File: config.mk
export PLATFORM = asap7
export DESIGN_NAME = rock_ctrl
export DESIGN_NICKNAME = d
export VERILOG_FILES = /design/src/rtl/rock_pkg.sv /design/src/rtl/rock_dwell_timer.sv /design/src/rtl/rock_ctrl.sv
export SDC_FILE = /design/constraint.sdc
export NUM_CORES = 1
export LEC_CHECK = 0
export ABC_AREA = 0
export BUFFER_PORTS_ARGS = -buffer_cell BUFx2_ASAP7_75t_R
export CORE_MARGIN = 1
export CORE_UTILIZATION = 40
export CORNER = TC
export DETAILED_ROUTE_END_ITERATION = 10
export PLACE_DENSITY = 0.64
export SLEW_MARGIN = 20
export SYNTH_ARGS = -nofsm -noshare
export SYNTH_HDL_FRONTEND = slang
export SYNTH_SLANG_ARGS = --single-unit
File: constraint.sdc
# times in ps, capacitances in fF
create_clock -name clk -period 410 [get_ports clk]
set_input_delay 61.5 -clock clk [delete_from_list [all_inputs] [get_ports clk]]
set_output_delay 61.5 -clock clk [all_outputs]
set_load 3 [all_outputs]
File: src/rtl/rock_pkg.sv
// Shared types and level-stepping helpers for the rocking-cradle controller.
package rock_pkg;

    typedef enum logic [2:0] {
        IDLE,
        SOOTHE,
        HOLD,
        DECAY,
        FAULT
    } rock_state_t;

    localparam int DEF_LEVEL_W = 3;

    typedef logic [DEF_LEVEL_W-1:0] level_t;

    // Wide enough for any practical LEVEL_W; callers narrow the result.
    typedef struct packed {
        logic [15:0] amp;
        logic [15:0] freq;
    } level_pair_t;

    function automatic level_pair_t step_up(level_pair_t l, logic [15:0] max);
        level_pair_t r;
        r = l;
        if (l.freq < max) begin
            r.freq = l.freq + 16'd1;
        end else if (l.amp < max) begin
            r.amp = l.amp + 16'd1;
        end
        return r;
    endfunction

    function automatic level_pair_t step_down(level_pair_t l);
        level_pair_t r;
        r = l;
        if (l.amp != 16'd0) begin
            r.amp = l.amp - 16'd1;
        end else if (l.freq != 16'd0) begin
            r.freq = l.freq - 16'd1;
        end
        return r;
    endfunction

endpackage

File: src/rtl/rock_dwell_timer.sv
// Tick-qualified dwell counter with clear, saturation and terminal-count compare.
module rock_dwell_timer
    import rock_pkg::*;
#(
    parameter int MAX = 16,
    parameter int W   = $clog2(MAX + 1)
) (
    input  logic         clk,
    input  logic         reset,
    input  logic         tick,
    input  logic         clear,
    input  logic [W-1:0] target,
    output logic         done
);

    logic [W-1:0] count;

    always_ff @(posedge clk or negedge reset) begin
        if (!reset) begin
            count <= '0;
        end else if (clear) begin
            count <= '0;
        end else if (tick && count != W'(MAX)) begin
            count <= count + W'(1);
        end
    end

    // Fires on the tick that brings the count up to target.
    assign done = tick && ({1'b0, count} + (W+1)'(1) >= {1'b0, target});

endmodule

File: src/rtl/rock_ctrl.sv
// Rocking-cradle controller: soothe/hold/decay level stepping on a slow tick.
// Define ROCK_CTRL_FAULT_EN to build in the full-level watchdog and FAULT state.
module rock_ctrl
    import rock_pkg::*;
#(
    parameter int LEVEL_W    = 3,
    parameter int STEP_TICKS = 4,
    parameter int CALM_TICKS = 16,
    parameter int ERR_TICKS  = 64
) (
    input  logic               clk,
    input  logic               reset,
    input  logic               start,
    input  logic               tick,
    input  logic               stress,
    output logic [LEVEL_W-1:0] amp,
    output logic [LEVEL_W-1:0] freq,
    output logic               active,
    output logic               error
);

`ifdef ROCK_CTRL_FAULT_EN
    localparam int CNT_MAX = (CALM_TICKS > ERR_TICKS) ? CALM_TICKS : ERR_TICKS;
    localparam int FULL_TICKS = ERR_TICKS;
`else
    localparam int CNT_MAX = CALM_TICKS;
    localparam int FULL_TICKS = (ERR_TICKS < CALM_TICKS) ? ERR_TICKS : CALM_TICKS;
`endif
    localparam int CNT_W = $clog2(CNT_MAX + 1);
    localparam logic [LEVEL_W-1:0] LVL_MAX = '1;

    rock_state_t        state_q;
    rock_state_t        state_d;
    logic [LEVEL_W-1:0] amp_d;
    logic [LEVEL_W-1:0] freq_d;
    logic               clear;
    logic               done;
    logic [CNT_W-1:0]   target;
    logic               full;
    level_pair_t        cur;
    level_pair_t        up;
    level_pair_t        dn;

    assign cur.amp  = 16'(amp);
    assign cur.freq = 16'(freq);
    assign up       = step_up(cur, 16'(LVL_MAX));
    assign dn       = step_down(cur);
    assign full     = (amp == LVL_MAX) && (freq == LVL_MAX);

    always_comb begin
        target = CNT_W'(STEP_TICKS);
        if (state_q == HOLD) begin
            target = CNT_W'(CALM_TICKS);
        end else if (state_q == SOOTHE && full) begin
            target = CNT_W'(FULL_TICKS);
        end
    end

    rock_dwell_timer #(
        .MAX (CNT_MAX),
        .W   (CNT_W)
    ) u_dwell (
        .clk    (clk),
        .reset  (reset),
        .tick   (tick),
        .clear  (clear),
        .target (target),
        .done   (done)
    );

    always_comb begin
        state_d = state_q;
        amp_d   = amp;
        freq_d  = freq;
        clear   = 1'b0;
        if (!start) begin
            state_d = IDLE;
            amp_d   = '0;
            freq_d  = '0;
            clear   = 1'b1;
        end else if (tick) begin
            unique case (state_q)
                IDLE: begin
                    if (stress) begin
                        state_d = SOOTHE;
                        amp_d   = '0;
                        freq_d  = LEVEL_W'(1);
                        clear   = 1'b1;
                    end
                end
                SOOTHE: begin
                    if (!stress) begin
                        state_d = HOLD;
                        clear   = 1'b1;
                    end else if (full) begin
`ifdef ROCK_CTRL_FAULT_EN
                        if (done) begin
                            state_d = FAULT;
                            amp_d   = '0;
                            freq_d  = '0;
                            clear   = 1'b1;
                        end
`endif
                    end else if (done) begin
                        amp_d  = LEVEL_W'(up.amp);
                        freq_d = LEVEL_W'(up.freq);
                        clear  = 1'b1;
                    end
                end
                HOLD: begin
                    if (stress) begin
                        state_d = SOOTHE;
                        clear   = 1'b1;
                    end else if (done) begin
                        state_d = DECAY;
                        clear   = 1'b1;
                    end
                end
                DECAY: begin
                    if (stress) begin
                        state_d = SOOTHE;
                        clear   = 1'b1;
                    end else if (done) begin
                        amp_d  = LEVEL_W'(dn.amp);
                        freq_d = LEVEL_W'(dn.freq);
                        clear  = 1'b1;
                        if (dn.amp == 16'd0 && dn.freq == 16'd0) begin
                            state_d = IDLE;
                        end
                    end
                end
                FAULT: begin
                    state_d = FAULT;
                end
                default: begin
                    state_d = IDLE;
                end
            endcase
        end
    end

    always_ff @(posedge clk or negedge reset) begin
        if (!reset) begin
            state_q <= IDLE;
            amp     <= '0;
            freq    <= '0;
        end else begin
            state_q <= state_d;
            amp     <= amp_d;
            freq    <= freq_d;
        end
    end

    assign active = (state_q != IDLE) && (state_q != FAULT);

`ifdef ROCK_CTRL_FAULT_EN
    assign error = (state_q == FAULT);
`else
    assign error = 1'b0;
`endif

endmodule
==> summary.md, run 1 <==
| Metric | Value |
|---|---|
| Syn Area/Cell | 0.123 um^2 |
| Achievable clock frequency | 3170 MHz |
| Final count of negative-setup-slack endpoints | 0 |
| Nature of the critical path endpoint | register |
| Routed length on M2 | 146 um |
| Post-route cell area | 21.9 um^2 |
| Total number of clock tree sinks | 14 |
| Overall track demand over capacity in global routing | 0.0622 |
| Worst setup path class | reg2reg |
| Outcome | finished clean |
| Count of boundary I/O pins | 13 |
| Power density normalized to cell area | 8250 nW/um^2 |
| Maximum number of pins on one net before global-route repair | 18 |
| Clock network latency to the later pin of the worst-skew pair | 42 ps |
| Startpoint type of the worst setup path | register |
| Final antenna-violating net count | 0 |
| Clock tree from TritonCTS | done |
| Crit Reg-Reg Startpoint | freq[1] |
| Initial core utilization | 0.422 |
| Sum of negative setup slack | 0 ps |
| Worst Hold Margin | 20.1 ps |
| Fin crit period | 315 ps |
| Wire per inst | 1.68 um |
| Vias in the first global route | 1432 |
| Number of port buffers | 11 |
| Routability congestion estimate | 0.517 |
| Total wire length | 387 um |
| Share of async-settable or async-resettable flops after synthesis | 1.00 |
| Final count of pins violating max slew | 0 |
| Post-placement cell count | 227 |
| Number of buffers created by CTS | 3 |
| Worst Skew | 3.15 ps |
| Static leakage power | 15.2 nW |
| Die Footprint | 82.3 um^2 |
| Design Power | 0.181 mW |
| Actual transition at the worst max-transition pin | 102 ps |
| Worst min-delay path class | in2async |
| Peak supply drop | 0.00131 V |
| GR Overflow Total | 0 |
| Worst setup endpoint | freq[0] |
| Number of flip-flops and latches in the synthesized netlist | 14 |
| RSZ-0062 raised after global routing | no |
| Die Height | 9.07 um |
| Total length of routed M4 wires | 25 um |
| Commonest register cell after synthesis | DFFASRHQNx1_ASAP7_75t_R |
| HPWL after detailed placement | 294 um |
| Number of design rule violations left after detail routing | 0 |
| Total of hold buffers inserted after clock tree synthesis | 0 |
| Number of rows in the core area | 25 |
| Worst Path Max Fanout | 9 |
| Initial DRT Pass Iterations | 2 |
| Global-route wire length before repair | 650 um |
| Count of unique library cells instantiated by Yosys | 37 |
| Post-Synthesis Cell Area | 20.0 um^2 |
| Worst setup path startpoint | freq[1] |
| Vias | 1566 |
| Number of standard cells after synthesis | 163 |
| Area of the core region | 47.4 um^2 |
| Maximum buffer depth of the clock tree | 2 |
| Top library cells by usage in the layout, fill and taps aside | 15 x INVx1_ASAP7_75t_R, 15 x OA21x2_ASAP7_75t_R, 14 x DFFASRHQNx1_ASAP7_75t_R, 14 x TIEHIx1_ASAP7_75t_R, 14 x BUFx2_ASAP7_75t_R |
| Number of diodes | 0 |
| Placement-stage cell area | 21.7 um^2 |
| CTS clk-pin slew, worst paths | 25 ps |
| Hold violation count in the final report | 0 |
| Signed area change from the synthesized netlist to the final layout | 9.47% |
| Proportion of synthesized chip area in sequential cells | 0.265 |
| Setup slack on the worst flop-to-flop path | 95 ps |
| Number of cells in the finished layout apart from fillers | 230 |
| Total of max-cap violations | 0 |
| Yosys warning total | 1 |
| Number of gates resized after CTS | 0 |
| DIE WIDTH | 9.07 um |
| Max_slew headroom | 0.681 |
| Reg-to-reg critical path endpoint | freq[0] |
| Data arrival time of the critical path | 342 ps |
| Required time at the endpoint of the critical path | 437 ps |
| Number of nets in the layout | 187 |
| H-tree depth | 1 |
| Initial detailed-routing violation count | 64 |
| M3 WL post-DR | 207 um |
| Depth of the worst register-to-register path | 6 |
| Routed vias/inst | 6.81 |
| Cell at the root of the clock tree | BUFx2_ASAP7_75t_R |
| Number of buffers added for setup after CTS | 0 |
| Fraction of final layout cells with drive strength greater than 1 | 0.328 |
| Part of the cycle the worst path needs | 0.769 |
## layer usage
metal	GRT usage	vias to the layer above	part of all wire
M5	0.0130	0	0.018
M3	0.132	71	0.53
M7	0	-	0
M2	0.137	879	0.38
M6	0	0	0
M4	0.0165	13	0.065
M1	-	603	-
## cells in the mapped netlist, types with 2 or more instances
library cell	n	area share
BUFx2_ASAP7_75t_R	5	0.018
OA21x2_ASAP7_75t_R	15	0.077
AO22x1_ASAP7_75t_R	4	0.026
AND5x1_ASAP7_75t_R	3	0.017
AND3x1_ASAP7_75t_R	10	0.044
OA211x2_ASAP7_75t_R	7	0.041
AOI22x1_ASAP7_75t_R	2	0.015
XOR2x2_ASAP7_75t_R	2	0.016
INVx1_ASAP7_75t_R	15	0.033
OR4x1_ASAP7_75t_R	4	0.020
AO21x1_ASAP7_75t_R	9	0.039
OR5x1_ASAP7_75t_R	2	0.012
AND4x1_ASAP7_75t_R	5	0.026
NOR2x1_ASAP7_75t_R	9	0.039
BUFx8_ASAP7_75t_R	2	0.017
AND2x2_ASAP7_75t_R	5	0.022
AO21x2_ASAP7_75t_R	3	0.015
INVx2_ASAP7_75t_R	3	0.0087
OAI22x1_ASAP7_75t_R	2	0.015
OR3x1_ASAP7_75t_R	8	0.035
NAND2x1_ASAP7_75t_R	11	0.048
OAI21x1_ASAP7_75t_R	6	0.035
DFFASRHQNx1_ASAP7_75t_R	14	0.27
BUFx6f_ASAP7_75t_R	3	0.022
BUFx3_ASAP7_75t_R	2	0.0087
## worst min-delay path by stage
stage	from	to	depth (start not counted)
2_1_floorplan	reset	amp[0]	0
6_report	reset	u_dwell.count[4]	1
3_5_place_dp	reset	u_dwell.count[4]	1
3_3_place_gp	reset	u_dwell.count[4]	1
4_1_cts	reset	u_dwell.count[4]	1
5_1_grt	reset	u_dwell.count[4]	1
## metrics by stage
step / worst slack (ps) / utilization
3_3_place_gp: 102 / 0.458
3_5_place_dp: 100 / 0.458
6_report: 94.8 / 0.462
5_1_grt: 86.9 / 0.462
2_1_floorplan: 130 / -
4_1_cts: 95.9 / 0.462
## power breakdown
part | switching, mW | internal [mW]
combinational | 0.0549 | 0.0460
clock | 0.0128 | 0.00761
sequential | 0.0202 | 0.0391
## layout make-up
class	count	area, um^2
flip-flops and latches	14	5.31
fillers	266	25.5
multi-input cells	117	12.5
inverters	18	0.831
tie cells	15	0.656
repair buffers	13	0.977
clock buffers	3	0.219
well taps	50	1.46
## registers in the layout, summed over array words and instances (netlist names)
register and count:
state_q 3, amp 3, freq 3, u_dwell.count 5
## critical path: stages, from the launching register on
cell and delay (ps):
DFFASRHQNx1_ASAP7_75t_R 100, NOR3x2_ASAP7_75t_R 30, AND5x1_ASAP7_75t_R 46, OA31x2_ASAP7_75t_R 42
OA21x2_ASAP7_75t_R 37, OR3x1_ASAP7_75t_R 20, OA21x2_ASAP7_75t_R 22
## cells by family (layout without fill, tap and decap cells)
logic type	Yosys count	in the layout	share of synthesized area
XOR/XNOR	2	2	0.0160
AO/OA/AOI/OAI	52	52	0.298
buffers and inverters	30	34	0.108
AND/OR/NAND/NOR	63	63	0.308
flip-flops	14	14	0.265
other	2	15	0.00437
Note: power is estimated with default switching activity, not from simulation.
==> run 2, diff against run 1 <==
--- a/config.mk
+++ b/config.mk
@@ -5,7 +5,7 @@
 export SDC_FILE = /design/constraint.sdc
 export NUM_CORES = 1
 export LEC_CHECK = 0
-export ABC_AREA = 0
+export ABC_AREA = 1
 export BUFFER_PORTS_ARGS = -buffer_cell BUFx2_ASAP7_75t_R
 export CORE_MARGIN = 1
 export CORE_UTILIZATION = 40
==> constraint.sdc (replaced) <==
# times in ps, capacitances in fF
create_clock -name clk -period 299 [get_ports clk]
set_input_delay 44.85 -clock clk [delete_from_list [all_inputs] [get_ports clk]]
set_output_delay 44.85 -clock clk [all_outputs]
set_load 3 [all_outputs]
==> summary.md, run 2 <==
| Metric | Value |
|---|---|
| Outcome | finished clean |
| Fin crit period | 288 ps |
| Die Height | 9.36 um |
| Commonest register cell after synthesis | DFFASRHQNx1_ASAP7_75t_R |
| RSZ-0062 raised after global routing | yes |
| Most area-hungry cell type in the Yosys netlist | DFFASRHQNx1_ASAP7_75t_R |
| Fraction of final layout cells with drive strength greater than 1 | 0.338 |
| Actual transition at the worst max-transition pin | 65.7 ps |
| Final antenna-violating net count | 0 |
| Hold violation count in the final report | 0 |
| Adder-cell area share of the yosys netlist | 0 |
| Worst Hold Margin | 0.167 ps |
| Post-route setup slack | 11.4 ps |
| Simple-gate area share of the yosys netlist | 0.350 |
| H-tree depth | 1 |
| Initial DRT Pass Iterations | 2 |
| Number of design rule violations left after detail routing | 0 |
| Fraction of post-synthesis cell area in the top cell type by area | 0.245 |
| Largest stage delay, worst path | 64 ps |
| Cell at the root of the clock tree | BUFx2_ASAP7_75t_R |
| Register name with the most flops | u_dwell.count |
| Cells taking the most area after synthesis | DFFASRHQNx1_ASAP7_75t_R 25%, OAI21x1_ASAP7_75t_R 8.1%, NAND2x1_ASAP7_75t_R 7.7%, AOI21x1_ASAP7_75t_R 7.5%, NAND3x1_ASAP7_75t_R 5.2% |
| Final count of negative-setup-slack endpoints | 0 |
| Signed area change from the synthesized netlist to the final layout | 20.5% |
| Total wire length | 408 um |
| Maximum number of pins on one net before global-route repair | 15 |
| Achievable clock frequency | 3480 MHz |
| Cell with the most instances after synthesis | INVx1_ASAP7_75t_R |
| Area of the core region | 51.2 um^2 |
| Design Power | 0.403 mW |
| Data arrival time of the critical path | 329 ps |
| Count of boundary I/O pins | 13 |
| Required time at the endpoint of the critical path | 340 ps |
| Placement-stage cell area | 25.7 um^2 |
| Worst min-delay path class | in2async |
| Count of unique library cells instantiated by Yosys | 31 |
| Worst setup path class | reg2reg |
| Clock network latency to the later pin of the worst-skew pair | 44 ps |
| Startpoint type of the worst setup path | register |
| Number of buffers created by CTS | 3 |
| Max_slew headroom | 0.795 |
| Most common cell after layout, fill and taps aside | INVx1_ASAP7_75t_R |
| Worst Path Max Fanout | 7 |
| Total number of clock tree sinks | 14 |
| Initial core utilization | 0.423 |
| Area share of xor/xnor cells in the synthesized design | 0.0370 |
| Area of the multi-input gates | 13.9 um^2 |
| Clock tree from TritonCTS | done |
| Syn Area/Cell | 0.120 um^2 |
| Peak supply drop | 0.00241 V |
| Proportion of synthesized chip area in sequential cells | 0.245 |
| Die Footprint | 87.6 um^2 |
| Overall track demand over capacity in global routing | 0.0600 |
| Crit Reg-Reg Startpoint | state_q[0] |
| Vias | 1607 |
| Maximum buffer depth of the clock tree | 2 |
| Post-route cell area | 26.1 um^2 |
| Number of diodes | 0 |
| Total of max-cap violations | 0 |
| Number of cells in the finished layout apart from fillers | 274 |
| Part of the cycle the worst path needs | 0.962 |
| Number of rows in the core area | 26 |
| Share of async-settable or async-resettable flops after synthesis | 1.00 |
| Largest register FFs | 5 |
| Initial detailed-routing violation count | 39 |
| Sequential cell area in the final layout | 5.31 um^2 |
| Top library cells by usage in the layout, fill and taps aside | 21 x INVx1_ASAP7_75t_R, 20 x BUFx3_ASAP7_75t_R, 18 x NAND2x1_ASAP7_75t_R |
| Yosys warning total | 1 |
| Nature of the critical path endpoint | register |
| Number of flip-flops and latches in the synthesized netlist | 14 |
| Reg-to-reg critical path endpoint | amp[1] |
| Depth of the worst register-to-register path | 11 |
| Total of hold buffers inserted after clock tree synthesis | 0 |
| Post-Synthesis Cell Area | 21.7 um^2 |
| Worst setup endpoint | amp[1] |
| Layout filler cell count | 295 |
| Routability congestion estimate | 0.553 |
| Worst-case setup slack after placement | 9.77 ps |
| DIE WIDTH | 9.36 um |
| Global-route wire length before repair | 673 um |
| Number of port buffers | 11 |
| Routed vias/inst | 5.86 |
| Post-synthesis compound-gate area fraction | 0.253 |
| Vias in the first global route | 1535 |
| CTS clk-pin slew, worst paths | 28 ps |
| GR Overflow Total | 0 |
| Setup slack on the worst flop-to-flop path | 11 ps |
| Worst setup path startpoint | state_q[0] |
| Worst Skew | 3.53 ps |
| Utilization of the core after routing | 0.510 |
| Final count of pins violating max slew | 0 |
| Number of nets in the layout | 229 |
| Highest-delay cell along the critical path | DFFASRHQNx1_ASAP7_75t_R |
| Most frequent cells after synthesis | 21 x INVx1_ASAP7_75t_R, 19 x NAND2x1_ASAP7_75t_R, 15 x OAI21x1_ASAP7_75t_R |
| Static leakage power | 21.1 nW |
| Power density normalized to cell area | 15400 nW/um^2 |
| Sum of negative setup slack | 0 ps |
| Wire per inst | 1.49 um |
| Post-placement cell count | 270 |
| HPWL after detailed placement | 335 um |
| Sequence of cells on the critical path | BUFx6f, INVx5, NAND2x2, NOR2x2, AOI21x1, NAND2x1, AOI21x1, OAI21x1, NOR2x2, NAND3x1, NAND2x1 |
| Dominant combinational cell family by area after synthesis | simple AND/OR/NAND/NOR gates |
| Number of standard cells after synthesis | 180 |
run 2: cell types whose count changed in the layout (fill, tap and decap cells not counted), moves of 6 or more:
cell / change
NAND3x1_ASAP7_75t_R: +7
BUFx3_ASAP7_75t_R: +18
NAND2x1_ASAP7_75t_R: +7
OA21x2_ASAP7_75t_R: -9
INVx1_ASAP7_75t_R: +6
AOI21x1_ASAP7_75t_R: +13
OAI21x1_ASAP7_75t_R: +9
run 2: layout make-up:
type                       instances  area share
multi-input combinational        127       0.534
sequential                        14       0.203
timing repair buffer              33       0.109
inverter                          30      0.0620
tap                               52      0.0581
tie                               15      0.0252
clock buffer                       3     0.00838
run 2: where the power goes:
group | switching, mW | leakage (nW) | internal [mW]
sequential | 0.0159 | 2.08 | 0.0602
clock | 0.0194 | 0.205 | 0.0105
combinational | 0.171 | 18.8 | 0.126
run 2: timing repair:
| action | 4_1_cts | 5_1_grt |
|---|---|---|
| gates resized for setup | 0 | 1 |
| endpoints found under the setup margin | 0 | 2 |
| hold endpoints to repair | 0 | 0 |
| setup buffers | 0 | 1 |
run 2: kinds of logic after synthesis:
family,count (synthesis)
AOI/OAI and AO/OA,50
xor gates and xnor gates,5
buffers and inverters,37
DFF,14
other,2
and+or+nand+nor,72
run 2: how the worst min path moves through the flow:
stage	endpoint	depth (start not counted)	slack [ps]
final	freq[0]	1	0.2
after global routing	freq[0]	1	2
after CTS	freq[0]	1	2
after detailed placement	freq[0]	1	55
after global placement	freq[0]	1	54
after floorplan	amp[0]	0	24
run 2: critical path: cells and delay by family (launching register included):
family          cells  cell delay, ps
compound gates      3              65
simple gates        6             115
buf+inv             2              37
flops               1              64
run 2: layer usage:
| layer | GRT usage | part of all wire | wire length, um | vias up |
|---|---|---|---|---|
| M5 | 0.0181 | 0.027 | 11 | 0 |
| M7 | 0 | 0 | 0 | - |
| M1 | - | - | - | 657 |
| M6 | 0 | 0 | 0 | 0 |
| M2 | 0.141 | 0.42 | 173 | 886 |
| M4 | 0.0117 | 0.056 | 23 | 14 |
| M3 | 0.120 | 0.49 | 200 | 50 |
==> run 3, diff against run 2 <==
--- a/config.mk
+++ b/config.mk
@@ -7,7 +7,7 @@
 export LEC_CHECK = 0
 export ABC_AREA = 1
 export BUFFER_PORTS_ARGS = -buffer_cell BUFx2_ASAP7_75t_R
-export CORE_MARGIN = 1
+export CORE_MARGIN = 1.5
 export CORE_UTILIZATION = 40
 export CORNER = TC
 export DETAILED_ROUTE_END_ITERATION = 10
==> summary.md, run 3 (synthesis gave the netlist of run 2 again) <==
| Metric | Value |
|---|---|
| Number of design rule violations left after detail routing | 0 |
| Routed length on M2 | 179 um |
| Routability congestion estimate | 0.540 |
| CTS clk-pin slew, worst paths | 29 ps |
| Number of diodes | 0 |
| Post-route setup slack | 3.81 ps |
| Layout filler cell count | 308 |
| GR Overflow Total | 0 |
| Routed vias/inst | 5.95 |
| Outcome | finished clean |
| Count of boundary I/O pins | 13 |
| Area of the core region | 51.6 um^2 |
| Number of port buffers | 11 |
| Utilization of the core after routing | 0.513 |
| Most common cell after layout, fill and taps aside | BUFx3_ASAP7_75t_R |
| Vias | 1659 |
| Fin crit period | 295 ps |
| Number of nets in the layout | 234 |
| Peak supply drop | 0.00317 V |
| Worst Hold Margin | 1.83 ps |
| Part of the cycle the worst path needs | 0.987 |
| DIE WIDTH | 10.4 um |
| Nature of the critical path endpoint | register |
| Highest-delay cell along the critical path | DFFASRHQNx1_ASAP7_75t_R |
| Final count of pins violating max slew | 0 |
| Worst setup path class | reg2reg |
| Number of buffers created by CTS | 3 |
| Power density normalized to cell area | 15500 nW/um^2 |
| H-tree depth | 1 |
| Die Height | 10.4 um |
| Worst Skew | 3.19 ps |
| Hold violation count in the final report | 0 |
| Total wire length | 420 um |
| M3 WL post-DR | 202 um |
| Total number of clock tree sinks | 14 |
| Maximum number of pins on one net before global-route repair | 15 |
| Overall track demand over capacity in global routing | 0.0486 |
| Max_slew headroom | 0.788 |
| Clock tree from TritonCTS | done |
| Final antenna-violating net count | 0 |
| Number of gates resized after CTS | 0 |
| HPWL after detailed placement | 331 um |
| Number of rows in the core area | 26 |
| Data arrival time of the critical path | 325 ps |
| Total length of routed M4 wires | 27 um |
| Worst Path Max Fanout | 4 |
| Top cell family by delay on the critical path | compound AO/OA/AOI/OAI gates |
| Die Footprint | 107 um^2 |
| Top library cells by usage in the layout, fill and taps aside | 25 x BUFx3_ASAP7_75t_R, 21 x INVx1_ASAP7_75t_R, 19 x NAND2x1_ASAP7_75t_R |
| Final count of negative-setup-slack endpoints | 0 |
| Initial detailed-routing violation count | 54 |
| Actual transition at the worst max-transition pin | 67.7 ps |
| Static leakage power | 22.0 nW |
| Required time at the endpoint of the critical path | 329 ps |
| Register name with the most flops | u_dwell.count |
| Achievable clock frequency | 3390 MHz |
| Maximum buffer depth of the clock tree | 2 |
| Worst min-delay path class | in2async |
| Largest stage delay, worst path | 71 ps |
| Initial DRT Pass Iterations | 3 |
| Wire per inst | 1.51 um |
| Clock network latency to the later pin of the worst-skew pair | 44 ps |
| Startpoint type of the worst setup path | register |
| Vias in the first global route | 1501 |
| RSZ-0062 raised after global routing | yes |
| Fraction of final layout cells with drive strength greater than 1 | 0.348 |
| Largest register FFs | 5 |
| Worst-case setup slack after placement | 2.68 ps |
| Global-route wire length before repair | 693 um |
| Cell at the root of the clock tree | BUFx2_ASAP7_75t_R |
| Total buffers and inverters traversed by the critical path | 3 |
| Signed area change from the synthesized netlist to the final layout | 22.2% |
| Total of max-cap violations | 0 |
| Initial core utilization | 0.420 |
| Sequence of cells on the critical path | NOR2x2, BUFx6f, AOI21x1, OAI21x1, NAND2x1, AOI21x1, BUFx3, OAI21x1, AOI21x1, BUFx3, OAI21x1 |
==> run 3: changes by cell type in the layout (fill, tap and decap cells not counted) <==
cell                 change
BUFx3_ASAP7_75t_R        +5
NAND2x1_ASAP7_75t_R      +1
NAND2x2_ASAP7_75t_R      -1
==> run 3: metrics by stage <==
stage | TNS, ps | power (mW) | instances | cell area (um^2)
floorplan | 0 | 0.316 | 193 | 22.2
global route | -89.3 | 0.426 | 279 | 26.5
finish | 0 | 0.410 | 279 | 26.5
detailed placement | 0 | 0.371 | 270 | 25.7
global placement | 0 | 0.371 | 270 | 25.7
CTS | 0 | 0.405 | 275 | 26.1
==> run 3: path summary, 6_finish.rpt <==
check	startpoint	to	slack, ps	cells past startpoint
worst max-delay path	u_dwell.count[0]	state_q[0]	4	11
worst min-delay path	reset	u_dwell.count[1]	2	1
worst max register to register	u_dwell.count[0]	state_q[0]	4	11
worst min register to register	state_q[0]	state_q[0]	75	2
max in group asynchronous	reset	state_q[2]	278	1
min in group clk	start	state_q[2]	49	4
==> run 3: routing by layer <==
layer  vias up  share of wire  GRT usage
M7           -              0          0
M6           0              0          0
M5           0          0.024     0.0141
M4          14          0.064    0.00739
M3          67           0.48     0.0942
M2         911           0.43      0.119
M1         667              -          -
==> run 3: what timing repair did <==
action	4_1_cts	5_1_grt
setup endpoints to repair	2	13
hold buffers	0	0
endpoints found under the hold margin	0	0
setup buffers	2	4
pin swaps	0	15
==> run 3: layout make-up <==
class,instances,area (um^2),area share
Inverter,30,1.62,0.0612
Tap cell,52,1.52,0.0573
Timing Repair Buffer,38,3.28,0.124
Sequential cell,14,5.31,0.201
Clock buffer,3,0.219,0.00826
Tie cell,15,0.656,0.0248
Multi-Input combinational cell,127,13.9,0.524
==> run 3: power breakdown <==
| group | total, mW | switching (mW) | internal [mW] | leakage, nW |
|---|---|---|---|---|
| Clock | 0.0302 | 0.0197 | 0.0105 | 0.205 |
| Combinational | 0.305 | 0.174 | 0.130 | 19.7 |
| Sequential | 0.0749 | 0.0147 | 0.0602 | 2.08 |
| Total | 0.410 | 0.209 | 0.201 | 22.0 |
